$ cat config.mk
export PLATFORM = ihp-sg13g2
export DESIGN_NAME = fu_addsub32_seq
export DESIGN_NICKNAME = d
export VERILOG_FILES = /design/src/rtl/fu_addsub32_seq.sv
export SDC_FILE = /design/constraint.sdc
export NUM_CORES = 1
export LEC_CHECK = 0
export ABC_AREA = 0
export BUFFER_PORTS_ARGS = -buffer_cell sg13g2_buf_1
export CAP_MARGIN = 20
export CORE_ASPECT_RATIO = 0.8
export CORE_MARGIN = 24
export CORE_UTILIZATION = 45
export DETAILED_ROUTE_END_ITERATION = 16
export PLACE_DENSITY_LB_ADDON = 0.05
export SYNTH_ARGS = -nofsm -noshare
export SYNTH_HDL_FRONTEND = slang
export SYNTH_SLANG_ARGS = --single-unit
$ cat constraint.sdc
create_clock -name clk -period 2.1 [get_ports clk]
set_input_delay 0.315 -clock clk [delete_from_list [all_inputs] [get_ports clk]]
set_output_delay 0.315 -clock clk [all_outputs]
set_load 0.02 [all_outputs]
$ cat src/rtl/fu_addsub32_seq.sv
// fu_addsub32_seq
//   Two-requester sequencer for a shared external 16-bit adder. Each accepted
//   32-bit add/subtract runs as two adder passes: the low half, then the high
//   half with the carry chained in from the low pass. Only one operation is in
//   flight at a time. Ties between requesters are broken round-robin.
//
// Ports
//   clk, rst_n                 clock, synchronous active-low reset
//   reqN_valid/ready           requester N handshake (ready is combinational)
//   reqN_a, reqN_b, reqN_sub   requester N operands, 1 = A-B, 0 = A+B
//   rsp_valid/ready            result handshake
//   rsp_id                     requester that owns the result
//   rsp_sum/carry/overflow     32-bit result, carry out of bit 31, signed ovf
//   add_din1/din2/cin          to the shared adder
//   add_dout/cout/ovf          from the shared adder (combinational)
//
// state | meaning
// IDLE  | waiting for a request, grants and captures operands
// LO    | adder busy with bits 15:0
// HI    | adder busy with bits 31:16, carry from LO chained in
// RESP  | result presented until rsp_ready
module fu_addsub32_seq (
  input  logic        clk,
  input  logic        rst_n,
  input  logic        req0_valid,
  output logic        req0_ready,
  input  logic [31:0] req0_a,
  input  logic [31:0] req0_b,
  input  logic        req0_sub,
  input  logic        req1_valid,
  output logic        req1_ready,
  input  logic [31:0] req1_a,
  input  logic [31:0] req1_b,
  input  logic        req1_sub,
  output logic        rsp_valid,
  input  logic        rsp_ready,
  output logic        rsp_id,
  output logic [31:0] rsp_sum,
  output logic        rsp_carry,
  output logic        rsp_overflow,
  output logic [15:0] add_din1,
  output logic [15:0] add_din2,
  output logic        add_cin,
  input  logic [15:0] add_dout,
  input  logic        add_cout,
  input  logic        add_ovf
);

  typedef enum logic [1:0] {IDLE, LO, HI, RESP} state_t;

  state_t      state;
  logic        last_grant;
  logic [31:0] op_a;
  logic [31:0] op_b;   // already inverted for subtract
  logic        op_sub;
  logic        op_id;
  logic        c_lo;

  logic        grant_any;
  logic        grant_id;
  logic        accept_ok;
  logic [31:0] sel_a;
  logic [31:0] sel_b;
  logic        sel_sub;

  // On a tie the requester that did not win last time gets the grant.
  always_comb begin
    grant_any = req0_valid | req1_valid;
    if (req0_valid && req1_valid)
      grant_id = ~last_grant;
    else
      grant_id = req1_valid;
    sel_a   = grant_id ? req1_a   : req0_a;
    sel_b   = grant_id ? req1_b   : req0_b;
    sel_sub = grant_id ? req1_sub : req0_sub;
  end

  // Ready is gated by rst_n so nothing looks accepted in a reset cycle.
  assign accept_ok  = rst_n && (state == IDLE) && grant_any;
  assign req0_ready = accept_ok && !grant_id;
  assign req1_ready = accept_ok && grant_id;

  // Subtract is A + ~B + 1: the +1 enters as the low-pass carry in.
  always_comb begin
    add_din1 = '0;
    add_din2 = '0;
    add_cin  = 1'b0;
    case (state)
      LO: begin
        add_din1 = op_a[15:0];
        add_din2 = op_b[15:0];
        add_cin  = op_sub;
      end
      HI: begin
        add_din1 = op_a[31:16];
        add_din2 = op_b[31:16];
        add_cin  = c_lo;
      end
      default: ;
    endcase
  end

  always_ff @(posedge clk) begin
    if (!rst_n) begin
      state        <= IDLE;
      last_grant   <= 1'b1;
      op_a         <= '0;
      op_b         <= '0;
      op_sub       <= 1'b0;
      op_id        <= 1'b0;
      c_lo         <= 1'b0;
      rsp_valid    <= 1'b0;
      rsp_id       <= 1'b0;
      rsp_sum      <= '0;
      rsp_carry    <= 1'b0;
      rsp_overflow <= 1'b0;
    end else begin
      case (state)
        IDLE: begin
          if (grant_any) begin
            op_a       <= sel_a;
            op_b       <= sel_sub ? ~sel_b : sel_b;
            op_sub     <= sel_sub;
            op_id      <= grant_id;
            last_grant <= grant_id;
            state      <= LO;
          end
        end
        LO: begin
          // low-half overflow is meaningless, so add_ovf is not taken here
          rsp_sum[15:0] <= add_dout;
          c_lo          <= add_cout;
          state         <= HI;
        end
        HI: begin
          rsp_sum[31:16] <= add_dout;
          rsp_carry      <= add_cout;
          rsp_overflow   <= add_ovf;
          rsp_id         <= op_id;
          rsp_valid      <= 1'b1;
          state          <= RESP;
        end
        RESP: begin
          if (rsp_ready) begin
            rsp_valid <= 1'b0;
            state     <= IDLE;
          end
        end
        default: state <= IDLE;
      endcase
    end
  end

endmodule

==> metrics.md, run 1 <==
| Metric | Value |
|---|---|
| Leakage power | 676 nW |
| Placed insts | ~1000 |
| GRT Total Usage | 0.0853 |
| Complex-gate fraction of the synthesized area | 0.171 |
| HPWL Detailed | 23.3 mm |
| Setup crit end kind | output pin |
| Register area share after synthesis | 0.468 |
| CP max-delay cell | nor2b_1 |
| Xor/xnor share of the synthesized area | 0.0836 |
| CP Launch Type | flip-flop |
| Tapcells | 0 |
| Ports | roughly 220 |
| Clk pwr share | 0.312 |
| Post-route setup slack | between 0.2 and 0.25 ns |
| Critical path peak fanout | 8 |
| Die height | 189 microns |
| Critical path's top delay family | buffers and inverters |
| Post-cts resize count | 0 |
| Number of antenna violations at the first check in global routing | 0 |
| HP Class | primary input to flip-flop |
| Clock Path Buffers | 2 |
| Area after DPL | 13400 sq um |
| TNS Setup | 0 ns |
| Pin count of the biggest net entering global routing | 17 |
| Endpoints failing setup | 0 |
| Max-fanout violation count | 1 |
| Die ar. | between 40000 and 50000 sq um |
| Fin. Hold Viols | 0 |
| Power per cell area | 393 nW/um^2 |
| Drc violations | 0 |
| Worst skew pair latency | 0.30 ns |
| Internal power | 0.00445 W |
| N_diodes | 0 |
| Area Growth Syn to Fin | 27.3% |
| Avg WL per Cell | 26.3 microns |
| Synth Area per Inst | 16.6 sq um |
| Vias in the first global route | 5971 |
| Switching Fraction | 0.199 |
| Num rows | 36 |
| H-tree levels | 4 |
| Synth warn | 1 |
| DR vias/cell | 5.38 |
| CP arrival | approximately 1.6 ns |
| Combinational share of power | 0.139 |
| Num CTS Buffers | 17 |
| Fill count | about 1300 |
| Placeable Area | approximately 24000 sq um |
| Worst-Margin Slew | a little under 0.4 ns |
| Synthesized cell area | ~11000 sq um |
| Post-synthesis simple-gate area fraction | 0.135 |
| Crit path largest cell delay | 0.38 ns |
| RSZ-0062 raised after global routing | no |
| Maxcap violations | 0 |
| CP most frequent cell | buf_2 |
| Required @ worst endpoint | 1.78 ns |
| Sw Pwr | 0.00111 W |
| Tcrit/Tclk final | 0.893 |
| FMAX | between 500 and 600 MHz |
| First drt pass iteration count | 4 |
| Peak supply drop | between 7 and 8 mV |
| Number of clock sinks | 106 |
| WS Path Type | flip-flop to output pin |
| Final min period | 1.87 ns |
| Failing checks | fanout limit |
| Initial drt markers | 248 |
| Worst rel slew slack | 0.845 |
| DIE WIDTH | around 220 microns |
| Reg clk slew, reported paths | 0.03 ns |
| Post-route cell area | 14100 sq um |
| Overall routed net length | approximately 27 mm |
| Outcome | finished with violations |
| Critical path cell sequence | nor2b_1 -> buf_2 -> buf_2 -> a22oi_1 -> inv_1 -> buf_1 |
| CTS root buffer | buf_8 |
| Grt ovf | 0 |
| Global-route wire length before repair | 41.5 mm |
| Cells after Synth | between 600 and 700 |
| Layout cell share with drive strength beyond 1 | 0.0298 |
| Max-slew violation count | 0 |
| Final nets | 1190 |
| Hold_buf cts | 0 |
| # Post-CTS Setup Buffers | 0 |
| Worst Hold Slack | between 0.15 and 0.2 ns |
| Yosys cell types | 24 |
| Setup Skew | 0.0109 ns |
| Effective utilization at floorplan | 0.466 |
| Final instance count without filler cells | around 1000 |
| Antenna Nets Post-Route | 0 |
| Sequential share of power | 0.548 |
| IO buf count | between 200 and 250 |
| CTS tree | built |
| Multiplexer area fraction after synthesis | 0.0523 |
| CP Buf/Inv Count | 4 |
| Routability cong. | 0.562 |
| DR vias | 5601 |
| Largest family of logic cells by synthesized area | compound AO/OA/AOI/OAI gates |
| Number of synthesized register bits | between 100 and 150 |
| DP Worst Slack | 0.517 ns |
worst paths after layout:
path | from | to | slack [ns] | depth (start not counted)
hold reg to reg | op_b[8]$_SDFFE_PN0P_ | op_b[8]$_SDFFE_PN0P_ | 0.29 | 2
hold / removal | add_dout[5] | rsp_sum[5]$_SDFFE_PN0P_ | 0.19 | 3
setup reg to reg | state[0]$_SDFFE_PN0P_ | rsp_sum[9]$_SDFFE_PN0P_ | 0.53 | 8
setup / recovery | state[1]$_SDFFE_PN0P_ | add_din1[12] | 0.23 | 6
final cells by class:
cell class | count | area (sq um) | area share
multi-input cells | 459 | 4910 | 0.347
clock inverters | 6 | 32.7 | 0.00231
flip-flops and latches | 106 | 5190 | 0.367
clock buffers | 17 | 749 | 0.0530
repair buffers | 313 | 2300 | 0.163
inverters | 34 | 185 | 0.0131
tie cells | 106 | 769 | 0.0544
synthesized netlist by cell type:
cell type | instances | share of area
o21ai_1 | 66 | 0.054
nor2_1 | 4 | 0.0026
nand2_1 | 41 | 0.027
buf_8 | 8 | 0.017
nand3_1 | 33 | 0.027
nor2_2 | 1 | 0.00098
tiehi | 1 | 0.00065
inv_1 | 34 | 0.017
a22oi_1 | 33 | 0.032
dfrbpq_1 | 106 | 0.47
nor2b_1 | 2 | 0.0016
buf_1 | 21 | 0.014
and2_1 | 2 | 0.0016
nor3_1 | 2 | 0.0016
mux2_1 | 32 | 0.052
nor2b_2 | 1 | 0.0011
nand2b_1 | 38 | 0.031
buf_4 | 1 | 0.0013
buf_2 | 35 | 0.029
nand2_2 | 2 | 0.0020
xnor2_1 | 64 | 0.084
and3_1 | 34 | 0.039
a21oi_1 | 104 | 0.085
buf_16 | 3 | 0.012
registers in the layout, indices dropped and copies added (netlist names):
| name | count |
|---|---|
| op_b | 32 |
| last_grant | 1 |
| op_sub | 1 |
| rsp_sum | 32 |
| c_lo | 1 |
| rsp_carry | 1 |
| rsp_id | 1 |
| op_a | 32 |
| op_id | 1 |
| rsp_overflow | 1 |
| rsp_valid | 1 |
| state | 2 |
per-layer routing:
metal,track usage,vias up,wire [microns]
Metal4,0,0,225
Metal2,0.209,2533,14700
Metal1,-,3003,-
Metal3,0.140,65,12400
Metal5,0,-,0
cell usage in the layout, fill, tap and decap left out, drive strengths merged:
master  instances
nand3          33
nor3            2
buf           330
dfrbpq        106
a21oi         104
a22oi          33
nand2b         38
and2            2
nor2            5
o21ai          66
mux2           32
tiehi         106
inv            40
nor2b           3
xnor2          64
and3           34
nand2          43
power by group through the flow:
stage,Combinational [W],Clock (W),Sequential [W]
2_1_floorplan,0.000549,0,0.00307
3_3_place_gp,0.000760,0,0.00307
3_5_place_dp,0.000780,0,0.00307
4_1_cts,0.000782,0.00176,0.00305
5_1_grt,0.000869,0.00183,0.00306
6_report,0.000775,0.00173,0.00305
cell families after synthesis:
logic type	after synthesis
buffers and inverters	102
other	1
flip-flops	106
XOR/XNOR	64
multiplexers	32
AO/OA/AOI/OAI	203
AND/OR/NAND/NOR	160
tightest hold or removal path, stage by stage:
cell     delay [ns]
buf_1          0.06
nand2_1        0.03
a21oi_1        0.05
through the flow:
step | util | power, W
final | 0.593 | 0.00556
after CTS | 0.593 | 0.00559
after floorplan | - | 0.00362
after detailed placement | 0.560 | 0.00385
after global placement | 0.560 | 0.00383
after global routing | 0.593 | 0.00576
No activity file was read; power rests on OpenSTA's default activity.
==> run 2: changes to the inputs <==
Settings changed: ABC_AREA 0 to 1.
==> metrics.md, run 2 <==
| Metric | Value |
|---|---|
| Failing checks | fanout limit |
| Sequential share of power | 0.532 (-0.016) |
| Worst Setup SP | state[1]$_SDFFE_PN0P_ |
| Reg clk slew, reported paths | 0.03 ns (about the same) |
| Final Total Pwr | 0.00583 W (+4.9%) |
| CTS root buffer | buf_8 |
| CP Launch Type | flip-flop |
| HP Class | primary input to flip-flop |
| Fin. Hold Viols | 0 (unchanged) |
| Synth Area per Inst | 12.5 sq um (-25%) |
| Critical path peak fanout | 7 (-1) |
| Final nets | 1540 (+29%) |
| Fill count | 1625 (+24%) |
| CTS tree | built |
| Reg-to-Reg Start | last_grant$_SDFFE_PN1P_ |
| WS Path Type | flip-flop to output pin |
| Required @ worst endpoint | 1.78 ns (about the same) |
| Synth top area cells | dfrbpq_1 42%, nand2_1 17%, a21oi_1 9.8% |
| HPWL Detailed | 27.2 mm (+17%) |
| Largest regs | op_a: 32 flops, op_b: 32 flops, rsp_sum: 32 flops |
| Commonest non-fill, non-tap cells in the layout | 338 x buf_1, 292 x nand2_1, 145 x inv_1 |
| Reg2Reg Setup Slack | 0.67 ns (+0.14 ns) |
| Final min period | 1.86 ns (-0.0168 ns) |
| Drc violations | 0 (unchanged) |
| DR vias/cell | 4.90 (-8.9%) |
| Sw Pwr | 0.00130 W (+17%) |
| Register area share after synthesis | 0.417 (-0.0506) |
| Cells after Synth | 999 (+50%) |
| Worst Hold Slack | 0.183 ns (-0.00969 ns) |
| RR Endpoint | op_b[16]$_SDFFE_PN0P_ |
| # Post-CTS Setup Buffers | 0 (unchanged) |
| Final Core Density | 0.585 (-0.00870) |
| FMAX | 538 MHz (+0.91%) |
| Final instance count without filler cells | 1391 (+34%) |
| Setup Skew | 0.00346 ns (-0.00745 ns) |
| CP arrival | 1.54 ns (-0.02 ns) |
| Num rows | 38 (+5.6%) |
| Worst Setup EP | add_din1[3] |
| Max-fanout violation count | 1 (unchanged) |
| Metal2 WL | 16.8 mm (+14%) |
| Peak supply drop | 7.78 mV (-0.17%) |
| Synth warn | 1 (unchanged) |
| Antenna Nets Post-Route | 0 (unchanged) |
| Post-synth top flop | dfrbpq_1 |
| DR vias | 6815 (+22%) |
| Avg WL per Cell | 22.8 microns (-13%) |
| Most common cell after layout, fill and taps aside | buf_1 |
| Clock Path Buffers | 2 (unchanged) |
| Die height | 197 microns (+4.4%) |
| Vias in the first global route | 7210 (+21%) |
| Internal power | 0.00453 W (+1.8%) |
| Hold_buf cts | 0 (unchanged) |
| Number of clock sinks | 106 (unchanged) |
| DIE WIDTH | 234 microns (+4.6%) |
| Worst skew pair latency | 0.29 ns (about the same) |
| Power per cell area | 374 nW/um^2 (-4.9%) |
| Number of antenna violations at the first check in global routing | 0 (unchanged) |
| Number of synthesized register bits | 106 (unchanged) |
| Pin count of the biggest net entering global routing | 17 (unchanged) |
| Die ar. | 46000 sq um (+9.2%) |
| Placeable Area | 26700 sq um (+12%) |
| Combinational share of power | 0.172 (+0.033) |
| Synth top area share | 0.417 (-0.0506) |
| TNS Setup | 0 ns (unchanged) |
| Clk pwr share | 0.297 (-0.015) |
| Routed Metal4 length | 368 microns (+64%) |
| Placed insts | 1368 (+34%) |
| Max-slew violation count | 0 (unchanged) |
| Synthesized cell area | 12500 sq um (+12%) |
| Maxcap violations | 0 (unchanged) |
| Path depth of the worst reg2reg path | 10 (+2) |
| Yosys cell types | 20 (-17%) |
| Ports | 224 (unchanged) |
| Layout cell share with drive strength beyond 1 | 0.0208 (-0.00893) |
| Metal3 WL | 14.5 mm (+17%) |
| Area Growth Syn to Fin | 25.2% |
| Worst-Margin Slew | 0.214 ns (-0.174 ns) |
| Num CTS Buffers | 17 (unchanged) |
| Worst rel slew slack | 0.915 (+0.0696) |
| Overall routed net length | 31.7 mm (+16%) |
| N_diodes | 0 (unchanged) |
| Worst Hold Launch | add_ovf |
| Switching Fraction | 0.222 (+0.0235) |
| Global-route wire length before repair | 48.3 mm (+16%) |
| Most frequent cell after synthesis | nand2_1 |
| H-tree levels | 4 (unchanged) |
| IO buf count | 223 (unchanged) |
| First drt pass iteration count | 4 (unchanged) |
| Leakage power | 741 nW (+9.6%) |
| RSZ-0062 raised after global routing | no |
| Initial drt markers | 286 (+15%) |
| Most frequent cells after synthesis | 292 x nand2_1, 139 x inv_1, 134 x a21oi_1 |
| Routability cong. | 0.571 (+1.6%) |
| Effective utilization at floorplan | 0.467 (+0.000843) |
| Outcome | finished with violations |
| Tcrit/Tclk final | 0.885 (-0.00801) |
| Tapcells | 0 (unchanged) |
| Endpoints failing setup | 0 (unchanged) |
| Post-cts resize count | 0 (unchanged) |
| Synth area leader | dfrbpq_1 |
| GRT Total Usage | 0.0912 (+0.00593) |
| Grt ovf | 0 (unchanged) |
| Setup crit end kind | output pin |
## run 2: worst max-delay path, stage by stage, from the launching register on
cell and delay (ns):
dfrbpq_1 0.22, inv_1 0.08, nor2_2 0.14, inv_1 0.21, buf_1 0.19, buf_1 0.15
o21ai_1 0.11, buf_1 0.15
## run 2: kinds of logic after synthesis
logic type             after synthesis  synth area share
buffers and inverters              217             0.132
DFF                                106             0.417
AOI/OAI and AO/OA                  238             0.173
other                                1          0.000583
and+or+nand+nor                    437             0.277
## run 2: layout make-up
class / count / area [sq um] / area share
Multi-Input combinational cell: 675 / 5610 / 0.360
Tie cell: 106 / 769 / 0.0493
Clock buffer: 17 / 749 / 0.0480
Sequential cell: 106 / 5190 / 0.333
Inverter: 142 / 782 / 0.0501
Clock inverter: 6 / 32.7 / 0.00209
Timing Repair Buffer: 339 / 2460 / 0.158
## run 2: metrics by stage
step / setup WS [ns] / instance area, sq um
floorplan: 0.859 / 13200
global placement: 0.484 / 14800
detailed placement: 0.432 / 14800
CTS: 0.217 / 15600
global route: 0.0839 / 15600
finish: 0.242 / 15600
## run 2: worst min path at each step
stage	depth (start not counted)	slack, ns	endpoint
after floorplan	2	0.27	rsp_id$_SDFFE_PN0P_
after global placement	2	0.29	op_a[31]$_SDFFE_PN0P_
after detailed placement	2	0.29	rsp_id$_SDFFE_PN0P_
after CTS	3	0.17	op_a[4]$_SDFFE_PN0P_
after global routing	3	0.17	rsp_overflow$_SDFFE_PN0P_
final	3	0.18	rsp_overflow$_SDFFE_PN0P_
## run 2: power by group through the flow
stage,logic (W),clock network (W),registers [W]
finish,0.00100,0.00173,0.00310
global route,0.00114,0.00183,0.00312
global placement,0.000999,0,0.00312
floorplan,0.000687,0,0.00314
CTS,0.00101,0.00177,0.00310
detailed placement,0.00101,0,0.00313
## run 2: layer usage
metal / vias to the layer above / global-route usage / share of wire
Metal4: 0 / 0 / 0.012
Metal1: 3881 / - / -
Metal5: - / 0 / 0
Metal3: 63 / 0.153 / 0.46
Metal2: 2871 / 0.218 / 0.53
==> run 3: changes to the inputs <==
Settings changed: CORE_UTILIZATION 45 to 58, CTS_BUF_LIST set to sg13g2_buf_8 sg13g2_buf_16, SLEW_MARGIN set to 20.
==> metrics.md, run 3 (same netlist as run 2, synthesis figures left out) <==
| Metric | Value |
|---|---|
| Power per cell area | 374 nW/um^2 (+0.14%) |
| N_diodes | 0 (unchanged) |
| Vias in the first global route | 7099 (-1.5%) |
| Tapcells | 0 (unchanged) |
| RSZ-0062 raised after global routing | no |
| Effective utilization at floorplan | 0.592 (+0.125) |
| WHS Path Cells | 3 (unchanged) |
| Commonest non-fill, non-tap cells in the layout | 330 x buf_1, 292 x nand2_1, 145 x inv_1 |
| Placeable Area | 21000 sq um (-21%) |
| Final min period | 1.75 ns (-0.111 ns) |
| CTS tree | built |
| DR vias/cell | 5.04 (+2.9%) |
| Final Total Pwr | 0.00582 W (-0.12%) |
| IO buf count | 223 (unchanged) |
| Endpoints failing setup | 0 (unchanged) |
| Max-slew violation count | 0 (unchanged) |
| Reg clk slew, reported paths | 0.03 ns (about the same) |
| Global Route Metal2 Usage | 0.261 (+0.0434) |
| DR vias | 6984 (+2.5%) |
| Crit. path cell count | 7 (unchanged) |
| Num rows | 34 (-11%) |
| GRT Total Usage | 0.107 (+0.0156) |
| Outcome | finished with violations |
| Pin count of the biggest net entering global routing | 17 (unchanged) |
| Drc violations | 0 (unchanged) |
| # Post-CTS Setup Buffers | 0 (unchanged) |
| Maxcap violations | 0 (unchanged) |
| CP Buf/Inv Count | 5 (unchanged) |
| Critical path peak fanout | 8 (+1) |
| Leakage power | 412 nW (-44%) |
| Critical path cell sequence | inv_1 -> nor2_2 -> inv_1 -> buf_2 -> buf_2 -> o21ai_1 -> buf_1 |
| Hold_buf cts | 0 (unchanged) |
| Critical path's top delay family | buffers and inverters |
| Crit path largest cell delay | 0.23 ns (about the same) |
| CP max-delay cell | dfrbpq_1 |
| Area Growth Syn to Fin | 24.9% |
| Max-fanout violation count | 1 (unchanged) |
| Die height | 179 microns (-9.0%) |
| Final Core Density | 0.740 (+0.155) |
| Grt Metal4 use | 0 (unchanged) |
| Antenna Nets Post-Route | 0 (unchanged) |
| DIE WIDTH | 212 microns (-9.5%) |
| H-tree levels | 4 (unchanged) |
| CTS root buffer | buf_8 |
| Setup crit end kind | output pin |
| Worst-Margin Slew | 0.184 ns (-0.0297 ns) |
| Number of clock sinks | 106 (unchanged) |
| Path depth of the worst reg2reg path | 12 (+2) |
| Fin. Hold Viols | 0 (unchanged) |
| Worst rel slew slack | 0.927 (+0.0119) |
| HPWL Detailed | 25.5 mm (-6.1%) |
| Overall routed net length | 30.4 mm (-4.2%) |
| Fill count | 1082 (-33%) |
| Clock Path Buffers | 2 (unchanged) |
| Largest regs | op_a: 32 flops, op_b: 32 flops, rsp_sum: 32 flops |
| Post-cts resize count | 0 (unchanged) |
| Num CTS Buffers | 17 (unchanged) |
| Routability cong. | 0.564 (-1.3%) |
| Initial drt markers | 336 (+17%) |
| CP Launch Type | flip-flop |
| HP Class | primary input to flip-flop |
| Failing checks | fanout limit |
| Peak supply drop | 6.99 mV (-10%) |
| Grt ovf | 0 (unchanged) |
| Avg WL per Cell | 21.9 microns (-3.8%) |
| Worst skew pair latency | 0.30 ns (about the same) |
| Tcrit/Tclk final | 0.832 (-0.0528) |
| Required @ worst endpoint | 1.78 ns (about the same) |
| Layout cell share with drive strength beyond 1 | 0.0224 (+0.00153) |
| Busiest metal layer after global routing | Metal2 |
| First drt pass iteration count | 4 (unchanged) |
| Ports | 224 (unchanged) |
| Number of antenna violations at the first check in global routing | 0 (unchanged) |
| Final nets | 1534 (-0.39%) |
| CP arrival | 1.43 ns (-0.11 ns) |
| WS Path Type | flip-flop to output pin |
| Metal3 usage | 0.176 (+0.0225) |
| Most common cell after layout, fill and taps aside | buf_1 |
| Setup Skew | 0.00463 ns (+0.00116 ns) |
| TNS Setup | 0 ns (unchanged) |
| Global-route wire length before repair | 46.6 mm (-3.4%) |
| Die ar. | 37900 sq um (-18%) |
| FMAX | 572 MHz (+6.3%) |
## run 3: changes by cell type in the layout (fill, tap and decap cells not counted), sizes merged
| cell | change |
|---|---|
| buf | -6 |
## run 3: power by group
| group | internal [W] | switching (W) | total, W |
|---|---|---|---|
| clock network | 0.00115 | 0.000582 | 0.00173 |
| registers | 0.00303 | 0.0000715 | 0.00310 |
| logic | 0.000356 | 0.000640 | 0.000996 |
| total | 0.00453 | 0.00129 | 0.00582 |
## run 3: tightest hold or removal path, stage by stage
cell	delay, ns
buf_1	0.05
inv_1	0.03
a21oi_1	0.05
## run 3: path summary, 6_finish.rpt
path                                               from                   endpoint  slack (ns)
worst max-delay path              state[1]$_SDFFE_PN0P_               add_din2[13]        0.35
worst min-delay path                            add_ovf  rsp_overflow$_SDFFE_PN0P_        0.18
worst max register to register  last_grant$_SDFFE_PN1P_      op_b[17]$_SDFFE_PN0P_        0.54
worst min register to register       op_id$_SDFFE_PN0P_        rsp_id$_SDFFE_PN0P_        0.30
## run 3: final cells by class
class	count	area [sq um]	share of cell area
multi-input cells	675	5610	0.361
flip-flops and latches	106	5190	0.334
repair buffers	333	2420	0.156
inverters	142	782	0.0503
tie cells	106	769	0.0495
clock buffers	17	749	0.0482
clock inverters	6	32.7	0.00210
## run 3: routing by layer
metal | vias up | share of wire | wire length (microns)
Metal1 | 3872 | - | -
Metal2 | 2989 | 0.52 | 15800
Metal3 | 123 | 0.46 | 13900
Metal4 | 0 | 0.021 | 636
Metal5 | - | 0 | 0
## run 3: per-stage QoR
| stage | instance area (sq um) | worst slack, ns | hold WS [ns] | std cells |
|---|---|---|---|---|
| after detailed placement | 14800 | 0.365 | 0.300 | 1362 |
| after CTS | 15600 | 0.314 | 0.152 | 1385 |
| after floorplan | 13200 | 0.859 | 0.271 | 1104 |
| after global placement | 14800 | 0.489 | 0.291 | 1362 |
| after global routing | 15600 | 0.221 | 0.166 | 1385 |
| final | 15600 | 0.353 | 0.178 | 1385 |
